`src/rtl/alu_pkg.sv`:
```
// Shared types and op encodings for the ALU logic path and its requester arbiter.
// Latency: n/a (types, constants and pure functions only).
// Backpressure: n/a.
package alu_pkg;

  localparam int DATA_W = 16;

  // Logic-unit op codes; 5..7 are unassigned and treated as illegal.
  localparam logic [2:0] LOGIC_AND  = 3'd0;
  localparam logic [2:0] LOGIC_OR   = 3'd1;
  localparam logic [2:0] LOGIC_XOR  = 3'd2;
  localparam logic [2:0] LOGIC_NOT  = 3'd3;
  localparam logic [2:0] LOGIC_TEST = 3'd4;

  typedef enum logic [0:0] {
    LA_ARB    = 1'b0,
    LA_LOCKED = 1'b1
  } logic_arb_state_e;

  typedef struct packed {
    logic [DATA_W-1:0] result;
    logic              zero;
    logic              neg;
    logic              parity;
    logic              wb;
    logic              illegal;
  } logic_rsp_t;

  function automatic logic is_legal_logic_ctrl(input logic [2:0] ctrl);
    logic legal;
    legal = 1'b0;
    case (ctrl)
      LOGIC_AND, LOGIC_OR, LOGIC_XOR, LOGIC_NOT, LOGIC_TEST: legal = 1'b1;
      default: legal = 1'b0;
    endcase
    return legal;
  endfunction

  // Flags are always derived from the unit's result; TEST and illegal ops never write back.
  function automatic logic_rsp_t make_logic_rsp(input logic [DATA_W-1:0] result,
                                                input logic [2:0]        ctrl);
    logic_rsp_t rsp;
    rsp.result  = result;
    rsp.zero    = (result == '0);
    rsp.neg     = result[DATA_W-1];
    rsp.parity  = ^result;
    rsp.wb      = is_legal_logic_ctrl(ctrl) && (ctrl != LOGIC_TEST);
    rsp.illegal = !is_legal_logic_ctrl(ctrl);
    return rsp;
  endfunction

endpackage

```
`src/rtl/alu_logic_unit.sv`:
```
// Bitwise logic datapath: AND/OR/XOR/NOT/TEST on two 16-bit operands.
// Latency: 0 (purely combinational).
// Backpressure: none; the caller registers the result.
module alu_logic_unit
  import alu_pkg::*;
(
  input  logic [DATA_W-1:0] i_a,
  input  logic [DATA_W-1:0] i_b,
  input  logic [2:0]        i_ctrl,
  output logic [DATA_W-1:0] o_result
);

  // Op decode; TEST shares the AND datapath, unknown codes yield zero.
  always_comb begin
    o_result = '0;
    case (i_ctrl)
      LOGIC_AND:  o_result = i_a & i_b;
      LOGIC_OR:   o_result = i_a | i_b;
      LOGIC_XOR:  o_result = i_a ^ i_b;
      LOGIC_NOT:  o_result = ~i_a;
      LOGIC_TEST: o_result = i_a & i_b;
      default:    o_result = '0;
    endcase
  end

endmodule

```
`src/rtl/alu_rr_arbiter.sv`:
```
// Round-robin pick: first eligible request at or after i_ptr, wrapping to 0.
// Latency: 0 (combinational); pointer state lives in the caller.
// Backpressure: none; the caller qualifies the grant with its own accept condition.
module alu_rr_arbiter #(
  parameter  int NUM_REQ = 4,
  localparam int IDW     = $clog2(NUM_REQ)
) (
  input  logic [NUM_REQ-1:0] i_req,
  input  logic [IDW-1:0]     i_ptr,
  input  logic [NUM_REQ-1:0] i_mask,
  output logic [NUM_REQ-1:0] o_grant,
  output logic [IDW-1:0]     o_grant_id
);

  logic [NUM_REQ-1:0] w_eligible;

  assign w_eligible = i_req & i_mask;

  // Scan NUM_REQ slots starting at the pointer; one extra index bit absorbs the wrap.
  always_comb begin
    logic         found;
    logic [IDW:0] idx;
    o_grant    = '0;
    o_grant_id = '0;
    found      = 1'b0;
    idx        = '0;
    for (int i = 0; i < NUM_REQ; i++) begin
      idx = {1'b0, i_ptr} + (IDW+1)'(i);
      if (idx >= (IDW+1)'(NUM_REQ)) begin
        idx = idx - (IDW+1)'(NUM_REQ);
      end
      if (!found && w_eligible[idx[IDW-1:0]]) begin
        found                   = 1'b1;
        o_grant[idx[IDW-1:0]]   = 1'b1;
        o_grant_id              = idx[IDW-1:0];
      end
    end
  end

endmodule

```
`src/rtl/alu_logic_arbiter.sv`:
```
// Shares one alu_logic_unit among NUM_REQ requesters with round-robin grant and optional locked sequences.
// Latency: 1 cycle from accept to o_rsp_valid; 1 op/cycle with o_rsp_ready held high.
// Backpressure: response register holds while stalled; requests accepted only when it is empty or draining.
module alu_logic_arbiter
  import alu_pkg::*;
#(
  parameter  int NUM_REQ  = 4,
  parameter  int LOCK_MAX = 8,
  localparam int IDW      = $clog2(NUM_REQ)
) (
  input  logic                      i_clk,
  input  logic                      i_rst,
  input  logic [NUM_REQ-1:0]        i_req_valid,
  output logic [NUM_REQ-1:0]        o_req_ready,
  input  logic [NUM_REQ*DATA_W-1:0] i_req_a,
  input  logic [NUM_REQ*DATA_W-1:0] i_req_b,
  input  logic [NUM_REQ*3-1:0]      i_req_ctrl,
  input  logic [NUM_REQ-1:0]        i_req_lock,
  output logic                      o_rsp_valid,
  input  logic                      i_rsp_ready,
  output logic [IDW-1:0]            o_rsp_id,
  output logic [DATA_W-1:0]         o_rsp_result,
  output logic                      o_rsp_zero,
  output logic                      o_rsp_neg,
  output logic                      o_rsp_parity,
  output logic                      o_rsp_wb,
  output logic                      o_rsp_illegal,
  output logic                      o_lock_timeout
);

  localparam int CNTW = $clog2(LOCK_MAX + 1);

  logic_arb_state_e r_state;
  logic_arb_state_e w_state_nxt;
  logic [IDW-1:0]   r_ptr;
  logic [IDW-1:0]   r_owner;
  logic [CNTW-1:0]  r_lock_cnt;
  logic             r_rsp_valid;
  logic [IDW-1:0]   r_rsp_id;
  logic_rsp_t       r_rsp;

  logic [NUM_REQ-1:0] w_mask;
  logic [NUM_REQ-1:0] w_grant;
  logic [IDW-1:0]     w_grant_id;
  logic [NUM_REQ-1:0] w_req_ready;
  logic               w_can_accept;
  logic               w_accept;
  logic               w_timeout;
  logic [DATA_W-1:0]  w_sel_a;
  logic [DATA_W-1:0]  w_sel_b;
  logic [2:0]         w_sel_ctrl;
  logic               w_sel_lock;
  logic [DATA_W-1:0]  w_result;
  logic_rsp_t         w_rsp;
  logic [IDW-1:0]     w_grant_ptr_nxt;
  logic [IDW-1:0]     w_owner_ptr_nxt;

  // The register can take a new op when empty or when its current contents drain this cycle.
  assign w_can_accept = !r_rsp_valid || i_rsp_ready;
  assign w_timeout    = (r_state == LA_LOCKED) && (r_lock_cnt == CNTW'(LOCK_MAX));
  assign w_req_ready  = w_grant & {NUM_REQ{w_can_accept && !i_rst}};
  assign w_accept     = |w_req_ready;
  assign o_req_ready  = w_req_ready;

  assign w_grant_ptr_nxt = (w_grant_id == IDW'(NUM_REQ - 1)) ? '0 : w_grant_id + IDW'(1);
  assign w_owner_ptr_nxt = (r_owner    == IDW'(NUM_REQ - 1)) ? '0 : r_owner    + IDW'(1);

  alu_rr_arbiter #(
    .NUM_REQ (NUM_REQ)
  ) u_rr_arbiter (
    .i_req      (i_req_valid),
    .i_ptr      (r_ptr),
    .i_mask     (w_mask),
    .o_grant    (w_grant),
    .o_grant_id (w_grant_id)
  );

  // Steer the granted requester's operands into the shared logic unit.
  always_comb begin
    w_sel_a    = '0;
    w_sel_b    = '0;
    w_sel_ctrl = '0;
    w_sel_lock = 1'b0;
    for (int g = 0; g < NUM_REQ; g++) begin
      if (w_grant[g]) begin
        w_sel_a    = i_req_a[g*DATA_W +: DATA_W];
        w_sel_b    = i_req_b[g*DATA_W +: DATA_W];
        w_sel_ctrl = i_req_ctrl[g*3 +: 3];
        w_sel_lock = i_req_lock[g];
      end
    end
  end

  alu_logic_unit u_logic_unit (
    .i_a      (w_sel_a),
    .i_b      (w_sel_b),
    .i_ctrl   (w_sel_ctrl),
    .o_result (w_result)
  );

  assign w_rsp = make_logic_rsp(w_result, w_sel_ctrl);

  // FSM state register.
  always_ff @(posedge i_clk) begin
    if (i_rst) begin
      r_state <= LA_ARB;
    end else begin
      r_state <= w_state_nxt;
    end
  end

  // FSM next state: lock on a locked accept, release on an unlocked owner accept or timeout.
  always_comb begin
    w_state_nxt = r_state;
    case (r_state)
      LA_ARB: begin
        if (w_accept && w_sel_lock) begin
          w_state_nxt = LA_LOCKED;
        end
      end
      LA_LOCKED: begin
        if (w_timeout || (w_accept && !w_sel_lock)) begin
          w_state_nxt = LA_ARB;
        end
      end
      default: w_state_nxt = LA_ARB;
    endcase
  end

  // FSM outputs: eligibility mask and the timeout pulse; nobody is eligible in the release cycle.
  always_comb begin
    w_mask         = '1;
    o_lock_timeout = 1'b0;
    case (r_state)
      LA_ARB: begin
        w_mask = '1;
      end
      LA_LOCKED: begin
        w_mask         = w_timeout ? '0 : (NUM_REQ'(1) << r_owner);
        o_lock_timeout = w_timeout;
      end
      default: begin
        w_mask = '1;
      end
    endcase
  end

  // Round-robin pointer, lock owner and idle-while-locked counter.
  always_ff @(posedge i_clk) begin
    if (i_rst) begin
      r_ptr      <= '0;
      r_owner    <= '0;
      r_lock_cnt <= '0;
    end else if (r_state == LA_ARB) begin
      r_lock_cnt <= '0;
      if (w_accept) begin
        r_ptr   <= w_grant_ptr_nxt;
        r_owner <= w_grant_id;
      end
    end else begin
      if (w_timeout) begin
        r_ptr      <= w_owner_ptr_nxt;
        r_lock_cnt <= '0;
      end else if (w_accept) begin
        r_lock_cnt <= '0;
        if (!w_sel_lock) begin
          r_ptr <= w_owner_ptr_nxt;
        end
      end else begin
        r_lock_cnt <= r_lock_cnt + CNTW'(1);
      end
    end
  end

  // Response register: load on accept (even while draining), clear valid on a drain with no accept.
  always_ff @(posedge i_clk) begin
    if (i_rst) begin
      r_rsp_valid <= 1'b0;
      r_rsp_id    <= '0;
      r_rsp       <= '0;
    end else if (w_accept) begin
      r_rsp_valid <= 1'b1;
      r_rsp_id    <= w_grant_id;
      r_rsp       <= w_rsp;
    end else if (i_rsp_ready) begin
      r_rsp_valid <= 1'b0;
    end
  end

  assign o_rsp_valid   = r_rsp_valid;
  assign o_rsp_id      = r_rsp_id;
  assign o_rsp_result  = r_rsp.result;
  assign o_rsp_zero    = r_rsp.zero;
  assign o_rsp_neg     = r_rsp.neg;
  assign o_rsp_parity  = r_rsp.parity;
  assign o_rsp_wb      = r_rsp.wb;
  assign o_rsp_illegal = r_rsp.illegal;

endmodule

```
`config.mk`:
```
export PLATFORM = ihp-sg13g2
export DESIGN_NAME = alu_logic_arbiter
export DESIGN_NICKNAME = d
export VERILOG_FILES = /design/src/rtl/alu_pkg.sv /design/src/rtl/alu_logic_unit.sv /design/src/rtl/alu_rr_arbiter.sv /design/src/rtl/alu_logic_arbiter.sv
export SDC_FILE = /design/constraint.sdc
export NUM_CORES = 1
export LEC_CHECK = 0
export BUFFER_PORTS_ARGS = -buffer_cell sg13g2_buf_2
export CORE_MARGIN = 20
export CORE_UTILIZATION = 51
export CTS_CLUSTER_SIZE = 6
export DETAILED_ROUTE_END_ITERATION = 7
export GPL_TIMING_DRIVEN = 1
export PLACE_DENSITY = 0.93
export SYNTH_ARGS = -nofsm -noshare
export SYNTH_HDL_FRONTEND = slang
export SYNTH_HIERARCHICAL = 1
export SYNTH_SLANG_ARGS = --single-unit
```
`constraint.sdc`:
```
create_clock -name i_clk -period 4.2 [get_ports i_clk]
set_input_delay 0.84 -clock i_clk [delete_from_list [all_inputs] [get_ports i_clk]]
set_output_delay 0.84 -clock i_clk [all_outputs]
set_load 0.02 [all_outputs]
```
Word-level counts from Yosys, hierarchy flattened --
Cells that the tools add are included.
Operators by class: bitwise operators 10, shift operators 1, equality and inequality tests 9, multiplexer cells 64, $lt $le $gt $ge 12, reduce and logical (&&, ||, !) cells 33, add/subtract/negate cells 10
Operators with widths (number):
- $mux W16 | 8
- $pmux W16 S4 | 1
- $mux W2 | 15
- $mux W1 | 21
- $mux W4 | 5
- $and A16 B16 Y16 | 1
- $logic_not A16 Y1 | 1
- $not A16 Y16 | 1
- $or A16 B16 Y16 | 1
- $reduce_xor A16 Y1 | 1
- $xor A16 B16 Y16 | 1
- $logic_and A1 B1 Y1 | 12
- $lt A2 B3 Y1 const B | 4
- $mux W3 | 4
- $or A4 B4 Y4 | 3
- $ge A3 B3 Y1 const B | 3
- $and A4 B4 Y4 | 2
- $bmux W1 S2 | 4
- $demux W1 S2 | 4
- $ge A2 B1 Y1 const B | 4
- $pmux W4 S2 | 1
- $sub A2 B1 Y2 const B | 4
- $logic_not A1 Y1 | 7
- $reduce_or A7 Y1 | 1
- 22 further kinds | 30
Word-level totals: logic and storage cells 151, output and inout bits 29, flip-flop bits (word level) 33

Longest topological paths before layout --
Gate-level depths: netlist (run 1).
word-level depth 26, gate-level depth with buffers 24

Modules after synthesis --
Netlist (run 1), hierarchy kept.
Modules (own cells, without submodules):
- alu_logic_arbiter | area an instance 4805.1 um2, sequential area each 1567.6 um2, times used 1, cells each 394
- alu_logic_unit | area an instance 1478.2 um2, sequential area each 0.0 um2, times used 1, cells each 160
- alu_rr_arbiter | area an instance 335.4 um2, sequential area each 0.0 um2, times used 1, cells each 37

Worst setup path after synthesis (run 1) --
Ideal clock, no wire load.
kind in2reg, start input i_req_valid[1], end register r_rsp, in the netlist o_rsp_parity, stages 19, slack 1239 ps, data arrival time 2832 ps, setup time 129 ps, path through a22oi_1 o21ai_1 a21oi_1 nor2b_1 buf_1 a221oi_1 nor3_1 or2_1 buf_8 inv_2 buf_2 o21ai_1 a22oi_1 o21ai_1 xor2_1 xnor2_1 xnor2_1 xnor2_1 a21oi_1
On the way: longest elaborated chain between the ends 21, elaborated cells between the ends (all ways) 51
RTL lines:
- from (decl) | RTL line alu_logic_arbiter.sv:13 | input logic [NUM_REQ-1:0] i_req_valid,
- $and A4 B4 Y4 (*) | RTL line alu_rr_arbiter.sv:17 | assign w_eligible = i_req & i_mask;
- $bmux W1 S2 | RTL line alu_rr_arbiter.sv:32 | if (!found && w_eligible[idx[IDW-1:0]]) begin
- $mux W1 (not written as such) | RTL line alu_rr_arbiter.sv:32
- $mux W1 | RTL line alu_rr_arbiter.sv:32
- $logic_not A1 Y1 | RTL line alu_rr_arbiter.sv:32
- $logic_and A1 B1 Y1 | RTL line alu_rr_arbiter.sv:32
- $mux W1 | RTL line alu_rr_arbiter.sv:32
- $logic_not A1 Y1 | RTL line alu_rr_arbiter.sv:32
- (+5 left out)
- named net w_grant[0] | RTL line alu_logic_arbiter.sv:43 | logic [NUM_REQ-1:0] w_grant;
- $mux W3 (*) (4 in a row) | RTL line alu_logic_arbiter.sv:85 | if (w_grant[g]) begin
- named net w_sel_ctrl[1] | RTL line alu_logic_arbiter.sv:51 | logic [2:0] w_sel_ctrl;
- $eq A3 B3 Y1 or $logic_not A3 Y1 (tied branches) | RTL line alu_logic_unit.sv:16 | case (i_ctrl)
- $reduce_or A2 Y1 (no line)
- $pmux W16 S4 (*) | RTL line alu_logic_unit.sv:16
- named net w_result[2] | RTL line alu_logic_arbiter.sv:53 | logic [DATA_W-1:0] w_result;
- $reduce_xor A16 Y1 (*) | RTL line alu_pkg.sv:46 | rsp.parity = ^result;
- to (signal assigned) | RTL line alu_logic_arbiter.sv:184 | r_rsp <= w_rsp;
- to (decl) | RTL line alu_logic_arbiter.sv:40 | logic_rsp_t r_rsp;
The timed path passes the listed nets; every way through them passes the cells marked *. The select of a mux whose other input is x is not followed. A chain may end at the register's enable or synchronous reset.

Final worst setup path (run 1) --
start register r_lock_cnt[0], end register r_rsp, in the netlist o_rsp_parity
On the way: elaborated cells between the ends (all ways) 55
RTL lines:
- from (decl) | RTL line alu_logic_arbiter.sv:37 | logic [CNTW-1:0] r_lock_cnt;
- from (signal assigned) | RTL line alu_logic_arbiter.sv:170 | r_lock_cnt <= r_lock_cnt + CNTW'(1);
- $eq A4 B4 Y1 (*) | RTL line alu_logic_arbiter.sv:60 | assign w_timeout = (r_state == LA_LOCKED) && (r_lock_cnt == CNTW'(LOCK_MAX));
- $logic_and A1 B1 Y1 (*) | RTL line alu_logic_arbiter.sv:60
- $mux W4 (*) | RTL line alu_logic_arbiter.sv:139 | w_mask = w_timeout ? '0 : (NUM_REQ'(1) << r_owner);
- $pmux W4 S2 (*) | RTL line alu_logic_arbiter.sv:134 | case (r_state)
- named net w_mask[3] | RTL line alu_logic_arbiter.sv:42 | logic [NUM_REQ-1:0] w_mask;
- $and A4 B4 Y4 (*) | RTL line alu_rr_arbiter.sv:17
- $bmux W1 S2 | RTL line alu_rr_arbiter.sv:32
- $mux W1 (not written as such) | RTL line alu_rr_arbiter.sv:32
- (+9 left out)
- $mux W4 (*) | RTL line alu_rr_arbiter.sv:32
- named net w_grant[1] | RTL line alu_logic_arbiter.sv:43
- $mux W16 (*) (3 in a row) | RTL line alu_logic_arbiter.sv:85
- named net w_sel_b[9] | RTL line alu_logic_arbiter.sv:50 | logic [DATA_W-1:0] w_sel_b;
- $or A16 B16 Y16, or another cell as far along | RTL line alu_logic_unit.sv:18 | LOGIC_OR: o_result = i_a | i_b;
- $pmux W16 S4 (*) | RTL line alu_logic_unit.sv:16
- named net w_result[9] | RTL line alu_logic_arbiter.sv:53
- $reduce_xor A16 Y1 (*) | RTL line alu_pkg.sv:46
Marks and branches as above.

==> results of run 1 <==
Yosys cell counts, drive strengths merged:
| library cell | n |
|---|---|
| tiehi | 1 |
| nor3 | 9 |
| nor2 | 74 |
| and2 | 25 |
| a21oi | 69 |
| a21o | 4 |
| nor4 | 8 |
| buf | 48 |
| nand2b | 38 |
| inv | 11 |
| o21ai | 96 |
| or2 | 3 |
| nand4 | 1 |
| a22oi | 55 |
| nand3b | 3 |
| xor2 | 4 |
| dfrbpq | 32 |
| a221oi | 3 |
| nand3 | 6 |
| or3 | 1 |
| nand2 | 79 |
| xnor2 | 16 |
| nor2b | 5 |
final cells by class:
| cell class | count | share of cell area, % |
|---|---|---|
| tie cells | 32 | 2.69 |
| flip-flops and latches | 32 | 18.2 |
| inverters | 11 | 0.715 |
| clock buffers | 9 | 1.51 |
| repair buffers | 242 | 24.1 |
| multi-input cells | 499 | 52.8 |
per-layer routing:
metal / global-route usage, % / wire [µm] / vias up
Metal3: 16.7 / 8520 / 237
Metal1: - / - / 2520
Metal4: 0.445 / 1430 / 0
Metal5: 0 / 0 / -
Metal2: 29.6 / 10100 / 2257
cell usage in the layout, fill, tap and decap left out, types with 3 or more instances in the layout:
cell and n:
a21oi_1 69, nor3_1 9, inv_1 10, tiehi 32
nor4_1 6, xnor2_1 16, nor2_1 74, buf_4 9
dfrbpq_1 32, a22oi_1 55, nand3b_1 3, buf_1 63
o21ai_1 96, nand3_1 6, nor2b_1 5, buf_2 179
a21o_1 4, xor2_1 4, nand2b_1 37, and2_1 24
nand2_1 79, a221oi_1 3
worst paths after layout:
kind                      to  cells after the start  slack (ps)       startpoint
max             o_rsp_parity                     23         430    r_lock_cnt[0]
min          o_rsp_result[7]                      2         300  o_rsp_result[7]
max reg2reg     o_rsp_parity                     23         430    r_lock_cnt[0]
min reg2reg  o_rsp_result[7]                      2         300  o_rsp_result[7]
cell families (layout without fill, tap and decap cells):
family,after synthesis,after routing,synth area share (%)
compound gates,227,227,33.1
xor+xnor,20,20,4.39
buf+inv,59,262,7.48
flops,32,32,23.7
other cells,1,32,0.110
simple gates,252,252,31.3
worst reg2reg max path, delay by kind of cell, from the launching register on:
family          cells  stage delay, ps
simple gates        5             960
buf+inv             4             820
compound gates     10            1110
flops               1             220
xor+xnor            4             540
where the power goes:
group / switching, mW / internal, mW
clock network: 0.0656 / 0.0781
logic: 1.18 / 0.809
registers: 0.0373 / 0.529
total: 1.28 / 1.42
metrics by stage:
step                      cell area (µm²)  hold WS, ps  total power, mW  std cells
after floorplan                      6850          283             2.11        622
after global placement               8490          289             2.42        816
after detailed placement             8490          295             2.52        816
after CTS                            8620          306             2.67        825
after global routing                 8620          321             2.91        825
final                                8620          299             2.70        825
sequential cells by signal, indices dropped and copies added, names as in the netlist:
| signal | cells |
|---|---|
| o_rsp_parity | 1 |
| r_ptr | 2 |
| r_lock_cnt | 4 |
| o_rsp_wb | 1 |
| o_rsp_valid | 1 |
| r_owner | 2 |
| o_rsp_zero | 1 |
| o_rsp_id | 2 |
| o_rsp_result | 16 |
| o_rsp_illegal | 1 |
| r_state | 1 |
==> impl_metrics.ini, run 1 <==
[power]
vdd_ir_drop_max_mv = 6.29
powerDensity_nw_per_um2 = 313
power_leakage_nw = 287

[yosys]
ys_ff_latch = 32
syn_avg_cell_area_um2 = 11.2
synthCells = 591
yosys.area.top_type_share_pct = 23.7
synth_top_cell_by_area = dfrbpq_1
synth_area_um2 = 6620
synthTopCellsByArea = dfrbpq_1 24%, o21ai_1 13%, a21oi_1 9.5%, a22oi_1 9.0%, nand2_1 8.7%
yosysSeqAreaShare_pct = 23.7
yosys_warnings = 5
ys_types = 31

[timing]
relSlewSlack_pct = 82.5
rsz0062_at_grt = no
setup_viol = 0
slew_violations = 0
period_share_pct = 89.7
finalWorstPathRequiredPeriod_ps = 3770
fin_ws_ps = 433
final_hold_viol_count = 0
max_freq_ghz = 0.265
worst_clock_skew_ps = 2.18
tightest_slew_ps = 439
setup_tns_ps = 0
fanout_violations = 0

[global_route]
grt_max_degree = 9
antenna_found_initial = 0
grt-ovfl-total = 0
grt_pass1_vias = 4712
grtUsageTotal_pct = 11.3
grt_pass1_wl_um = 30800

[setup_path]
start_kind = register
crit_type = reg -> reg
crit_slowest_cell = nor4_1
cp-end-kind = register
cpMostUsedCell = o21ai_1
path_delay_family = compound AO/OA/AOI/OAI gates
crit_arrival_ps = 3860
cp_data_required_time_ps = 4290
worst-path-buf-inv = 4
slowest_delay_ps = 400
cp_max_fo = 8
cp_cell_sequence = nor4_1 -> nand2b_1 -> o21ai_1 -> a22oi_1 -> o21ai_1 -> nor2_1 -> buf_1 -> buf_1 -> buf_1 -> buf_1 -> a22oi_1 -> nor2_1 -> a21oi_1 -> o21ai_1 -> nand2b_1 -> o21ai_1 -> a22oi_1 -> o21ai_1 -> xor2_1 -> xnor2_1 -> xnor2_1 -> xnor2_1 -> a21oi_1

[floorplanning]
start_util_pct = 53.1
io_pins = 180
die-area_um2 = 23700
die_y_um = 154
core_area_um2 = 12500
nWellTaps = 0
die_w_um = 154
rows = 29

[detailed_routing]
first_iter_violations = 354
drc = 0
via_per_inst = 6.08
wl_per_cell_um = 24.3
ant_nets = 0
vias = 5014
firstDrtPassIters = 4
routed_wirelength_um = 20000

[worst_hold_path]
worstHoldPathType = reg -> reg

[layout]
multi_input_comb_area_um2 = 4550
final_nets = 978
drive_gt1_share_pct = 23.5
diodes = 0
area_growth_pct = 30.3
seqCellArea_um2 = 1570
fill_cells = 669
postLayoutCoreUtil_pct = 69.2

[flow_run]
max_cap_viol_count = 0

[cts]
cts_buffer_depth = 2
htreeDepth = 3
path_clk_slew_ps = 40
clk_latency_ps = 210
cts_hold_buffers = 0
numCtsBuffers = 9
cts_tree = done
ctsResizeCount = 0
cts.sinks = 32
root_buffer = buf_4
cts_setup_buffers = 0

[placed_design]
routabilityCongestion = 0.635
dp_hpwl_um = 17300
dp_slack_ps = 543
port_buffers = 179

[run_status]
status = complete, no violations
Note: power is estimated with default switching activity, not from simulation.
==> run 2, diff against run 1 <==
--- a/config.mk
+++ b/config.mk
@@ -7,11 +7,12 @@
 export LEC_CHECK = 0
 export BUFFER_PORTS_ARGS = -buffer_cell sg13g2_buf_2
 export CORE_MARGIN = 20
-export CORE_UTILIZATION = 51
+export CORE_UTILIZATION = 52
+export CTS_BUF_LIST = sg13g2_buf_4
 export CTS_CLUSTER_SIZE = 6
 export DETAILED_ROUTE_END_ITERATION = 7
 export GPL_TIMING_DRIVEN = 1
-export PLACE_DENSITY = 0.93
+export PLACE_DENSITY = 0.94
 export SYNTH_ARGS = -nofsm -noshare
 export SYNTH_HDL_FRONTEND = slang
 export SYNTH_HIERARCHICAL = 1
==> run 2 against run 1 <==
  * Utilization is 0.83 points higher
  * Count of clock-buffer cells in the layout is the same
  * Die area down 1.4%
  * Setup slack better by 38 ps
  * Combinational power hardly changed
  * Critical endpoint unchanged
==> impl_metrics.ini, run 2 (synthesized netlist as in run 1, its figures left out) <==
[run_status]
status = complete, no violations

[power]
vdd_ir_drop_max_mv = 3.96
power_leakage_nw = 273
powerDensity_nw_per_um2 = 312

[global_route]
grt_pass1_wl_um = 31200
antenna_found_initial = 0
grtUsageTotal_pct = 11.5
grt_pass1_vias = 4719
grt_max_degree = 9
grt-ovfl-total = 0

[detailed_routing]
wl_per_cell_um = 24.6
drc = 0
vias = 5013
ant_nets = 0
routed_wirelength_um = 20200
via_per_inst = 6.08
first_iter_violations = 353
firstDrtPassIters = 5

[cts]
cts.sinks = 32
numCtsBuffers = 9
cts_setup_buffers = 0
cts_hold_buffers = 0
cts_tree = done
clk_latency_ps = 220
cts_buffer_depth = 2
htreeDepth = 3
root_buffer = buf_4
ctsResizeCount = 0
path_clk_slew_ps = 40

[setup_path]
crit_arrival_ps = 3820
cp-end-kind = register
ff2ff_setup_slack_ps = 470
cp_max_fo = 8
start_kind = register
cp_data_required_time_ps = 4290
worstRegToRegCells = 23
crit_type = reg -> reg
reg2reg_to = o_rsp_parity
r2r-start = r_lock_cnt[0]

[timing]
final_hold_viol_count = 0
fanout_violations = 0
relSlewSlack_pct = 82.4
rsz0062_at_grt = no
slew_violations = 0
worst_clock_skew_ps = 4.55
setup_tns_ps = 0
setup_viol = 0
max_freq_ghz = 0.268
tightest_slew_ps = 441
period_share_pct = 88.8
finalWorstPathRequiredPeriod_ps = 3730

[floorplanning]
die_w_um = 153
io_pins = 180
start_util_pct = 53.8
die_y_um = 153
nWellTaps = 0
die-area_um2 = 23400
core_area_um2 = 12300
rows = 29

[worst_hold_path]
worstHoldPathType = reg -> reg
holdCritStartpoint = o_rsp_result[8]
holdPathStages = 2
hold_path_end = o_rsp_result[8]

[layout]
drive_gt1_share_pct = 23.5
final_cell_mix = 179 x buf_2, 96 x o21ai_1, 79 x nand2_1
largest_reg_flops = 16
final_common_cell = buf_2
area_growth_pct = 30.1
final_nets = 977
postLayoutCoreUtil_pct = 70.0
diodes = 0
fill_cells = 664

[flow_run]
max_cap_viol_count = 0

[placed_design]
routabilityCongestion = 0.645
port_buffers = 179
dp_hpwl_um = 17700
run 2: power by group:
part           internal [mW]  switching [mW]  total, mW
clock                 0.0781          0.0666      0.145
sequential             0.529          0.0385      0.568
combinational          0.808            1.17       1.98
total                   1.42            1.27       2.69
run 2: worst max-delay path by stage:
stage,slack (ps),cells past startpoint,startpoint,to
2_1_floorplan,1240,19,i_req_valid[1],o_rsp_parity
3_3_place_gp,630,21,i_req_valid[2],o_rsp_parity
3_5_place_dp,480,21,i_req_valid[2],o_rsp_parity
4_1_cts,470,23,r_lock_cnt[0],o_rsp_parity
5_1_grt,60,23,r_lock_cnt[0],o_rsp_parity
6_report,470,23,r_lock_cnt[0],o_rsp_parity
run 2: per-layer routing:
layer | vias up | wire [µm] | GRT usage (%)
Metal3 | 292 | 8610 | 17.2
Metal1 | 2519 | - | -
Metal2 | 2197 | 10000 | 29.9
Metal4 | 5 | 1620 | 0.312
Metal5 | - | 7 | 0
run 2: through the flow:
stage	instance area (µm²)	instances	power, mW	setup slack, ps	hold WS, ps
after floorplan	6850	622	2.11	1240	283
after global placement	8490	815	2.43	630	287
after detailed placement	8490	815	2.52	478	292
after CTS	8620	824	2.67	473	302
after global routing	8620	824	2.92	56.6	312
final	8620	824	2.69	471	299
run 2: critical path: stages (launching register included):
cell      delay [ps]
dfrbpq_1         210
nor4_1           360
nand2b_1         180
o21ai_1          130
a22oi_1          150
o21ai_1          100
a21oi_1          160
nor2b_1          260
buf_1            230
buf_1            170
buf_1            190
a22oi_1          110
nor2_1            80
a21oi_1           50
o21ai_1          180
nand2b_1         120
o21ai_1           60
a22oi_1           90
o21ai_1          210
xnor2_1          150
xnor2_1          130
xnor2_1          120
xnor2_1          110
a21oi_1           80
run 2: cell type report:
| class | instances | area (µm²) | share of cell area, % |
|---|---|---|---|
| clock buffers | 9 | 131 | 1.52 |
| multi-input cells | 499 | 4550 | 52.8 |
| tie cells | 32 | 232 | 2.70 |
| repair buffers | 241 | 2070 | 24.1 |
| inverters | 11 | 61.7 | 0.716 |
| flip-flops and latches | 32 | 1570 | 18.2 |
==> run 3, diff against run 2 <==
--- a/config.mk
+++ b/config.mk
@@ -5,14 +5,14 @@
 export SDC_FILE = /design/constraint.sdc
 export NUM_CORES = 1
 export LEC_CHECK = 0
-export BUFFER_PORTS_ARGS = -buffer_cell sg13g2_buf_2
 export CORE_MARGIN = 20
-export CORE_UTILIZATION = 52
+export CORE_UTILIZATION = 65
 export CTS_BUF_LIST = sg13g2_buf_4
 export CTS_CLUSTER_SIZE = 6
 export DETAILED_ROUTE_END_ITERATION = 7
+export DONT_BUFFER_PORTS = 1
 export GPL_TIMING_DRIVEN = 1
-export PLACE_DENSITY = 0.94
+export PLACE_DENSITY = 0.92
 export SYNTH_ARGS = -nofsm -noshare
 export SYNTH_HDL_FRONTEND = slang
 export SYNTH_HIERARCHICAL = 1
==> constraint.sdc (replaced) <==
create_clock -name i_clk -period 3.5 [get_ports i_clk]
set_input_delay 0.7 -clock i_clk [delete_from_list [all_inputs] [get_ports i_clk]]
set_output_delay 0.7 -clock i_clk [all_outputs]
set_load 0.02 [all_outputs]
==> run 3 against run 2 <==
  * Setup slack lost 330 ps
  * Critical path depth unchanged
  * Clock skew fell by 2.6 ps
  * Flip-flop and latch count unchanged
  * Count of clock-buffer cells in the layout did not move
  * Critical path type unchanged
  * Die area is 15% lower
  * Utilization rose by 6.6 points
  * Via count down 6.9%
  * Fmax up 11%
  * Register-to-register slack lost 330 ps
  * Cell area down 16%
  * Largest cell class unchanged
==> impl_metrics.ini, run 3 (synthesized netlist as in run 1, its figures left out) <==
[cts]
root_buffer = buf_4
htreeDepth = 3
cts_tree = done
path_clk_slew_ps = 40
cts.sinks = 32
numCtsBuffers = 9
cts_buffer_depth = 2
cts_hold_buffers = 0
clk_latency_ps = 220

[timing]
tightest_slew_ps = 424
worst_clock_skew_ps = 1.90
setup_viol = 0
slew_violations = 0
final_hold_viol_count = 0
period_share_pct = 95.9
relSlewSlack_pct = 83.1
fanout_violations = 0
setup_tns_ps = 0
max_freq_ghz = 0.298
finalWorstPathRequiredPeriod_ps = 3360

[flow_run]
max_cap_viol_count = 0

[detailed_routing]
vias = 4666
routed_wirelength_um = 18700
firstDrtPassIters = 4
wl_per_cell_um = 27.9
first_iter_violations = 509
via_per_inst = 6.97
ant_nets = 0
drc = 0

[placed_design]
port_buffers = 0
routabilityCongestion = 0.629
dp_hpwl_um = 15700

[run_status]
status = complete, no violations

[setup_path]
cpMostUsedCell = o21ai_1
crit_slowest_cell = nor4_2
cp_data_required_time_ps = 3580
path_delay_family = compound AO/OA/AOI/OAI gates
crit_type = reg -> reg
startpoint = r_lock_cnt[3]
cp_max_fo = 8
crit_arrival_ps = 3440
worst-path-buf-inv = 5
start_kind = register
ff2ff_setup_slack_ps = 140
reg2reg_to = o_rsp_parity
cp-end-kind = register
r2r-start = r_lock_cnt[3]
cp-endpoint = o_rsp_parity
worstRegToRegCells = 23
cp_cell_sequence = inv_1 -> nor4_2 -> nand2b_2 -> o21ai_1 -> a22oi_1 -> o21ai_1 -> nor2_1 -> buf_2 -> buf_2 -> nor2b_1 -> o21ai_1 -> a22oi_1 -> inv_1 -> o21ai_1 -> buf_2 -> and2_1 -> o21ai_1 -> o21ai_1 -> xor2_1 -> xnor2_1 -> xnor2_1 -> xnor2_1 -> a21oi_1
slowest_delay_ps = 230
cp.depth = 23

[floorplanning]
die_w_um = 141
nWellTaps = 0
die-area_um2 = 19900
core_area_um2 = 9480
rows = 25
io_pins = 180
die_y_um = 141
start_util_pct = 69.8

[global_route]
grt_pass1_vias = 4007
grt_pass1_wl_um = 27500
grtUsageTotal_pct = 12.3
grt_max_degree = 32
antenna_found_initial = 0
grt-ovfl-total = 0

[layout]
final_common_cell = o21ai_1
diodes = 0
drive_gt1_share_pct = 4.78
final_cell_mix = 96 x o21ai_1, 79 x nand2_1, 75 x buf_1
postLayoutCoreUtil_pct = 76.6
largest_reg_flops = 16
final_nets = 822
area_growth_pct = 9.65

[worst_hold_path]
worstHoldPathType = reg -> reg
[run 3: changes by cell type in the layout (fill, tap and decap cells not counted), moves of 2 or more]
cell      change
nand2b_1      -2
buf_2       -171
buf_8         +2
buf_1        +13
nand2b_2      +2
[run 3: through the flow]
| stage | hold WS, ps | instances | setup WS [ps] | area [µm²] |
|---|---|---|---|---|
| after detailed placement | 326 | 640 | -10.1 | 6930 |
| after global placement | 294 | 639 | 315 | 6930 |
| after global routing | 362 | 669 | -110 | 7260 |
| after floorplan | 283 | 622 | 551 | 6850 |
| after CTS | 336 | 649 | 87.1 | 7080 |
| final | 336 | 669 | 142 | 7260 |
[run 3: worst min-delay path by stage]
stage                  start  slack, ps  depth (start not counted)       endpoint
6_report            r_ptr[1]        340                          2       r_ptr[1]
5_1_grt             r_ptr[1]        360                          2       r_ptr[1]
4_1_cts             r_ptr[1]        340                          2       r_ptr[1]
3_5_place_dp   r_lock_cnt[0]        330                          1  r_lock_cnt[0]
3_3_place_gp   r_lock_cnt[0]        290                          1  r_lock_cnt[0]
2_1_floorplan  r_lock_cnt[0]        280                          1  r_lock_cnt[0]
[run 3: layout make-up]
class	instances	area, µm²
multi-input cells	499	4590
tie cells	32	232
clock buffers	9	131
repair buffers	86	679
inverters	11	61.7
fillers	439	2220
flip-flops and latches	32	1570
[run 3: per-layer routing]
layer / wire, µm / global-route usage (%)
Metal2: 9340 / 34.7
Metal3: 7470 / 16.8
Metal4: 1880 / 0.0950
Metal5: 0 / 0
[run 3: timing repair]
action	CTS	global route
gates cloned	0	0
pin swaps	0	14
endpoints found under the setup margin	1	2
setup buffers	0	20
gates resized for setup	1	9
[run 3: worst register-to-register path, stage delays in order (launching register included)]
cell and delay (ps):
dfrbpq_1 180, inv_1 60, nor4_2 230, nand2b_2 170, o21ai_1 130, a22oi_1 140, o21ai_1 80, nor2_1 120
buf_2 110, buf_2 120, nor2b_1 140, o21ai_1 100, a22oi_1 200, inv_1 160, o21ai_1 210, buf_2 180
and2_1 110, o21ai_1 50, o21ai_1 100, xor2_1 180, xnor2_1 130, xnor2_1 130, xnor2_1 110, a21oi_1 70
Power of run 3 is left out: the tool's default activity adds up to more than one toggle a clock period on the data nets, which glitch-free logic cannot reach.
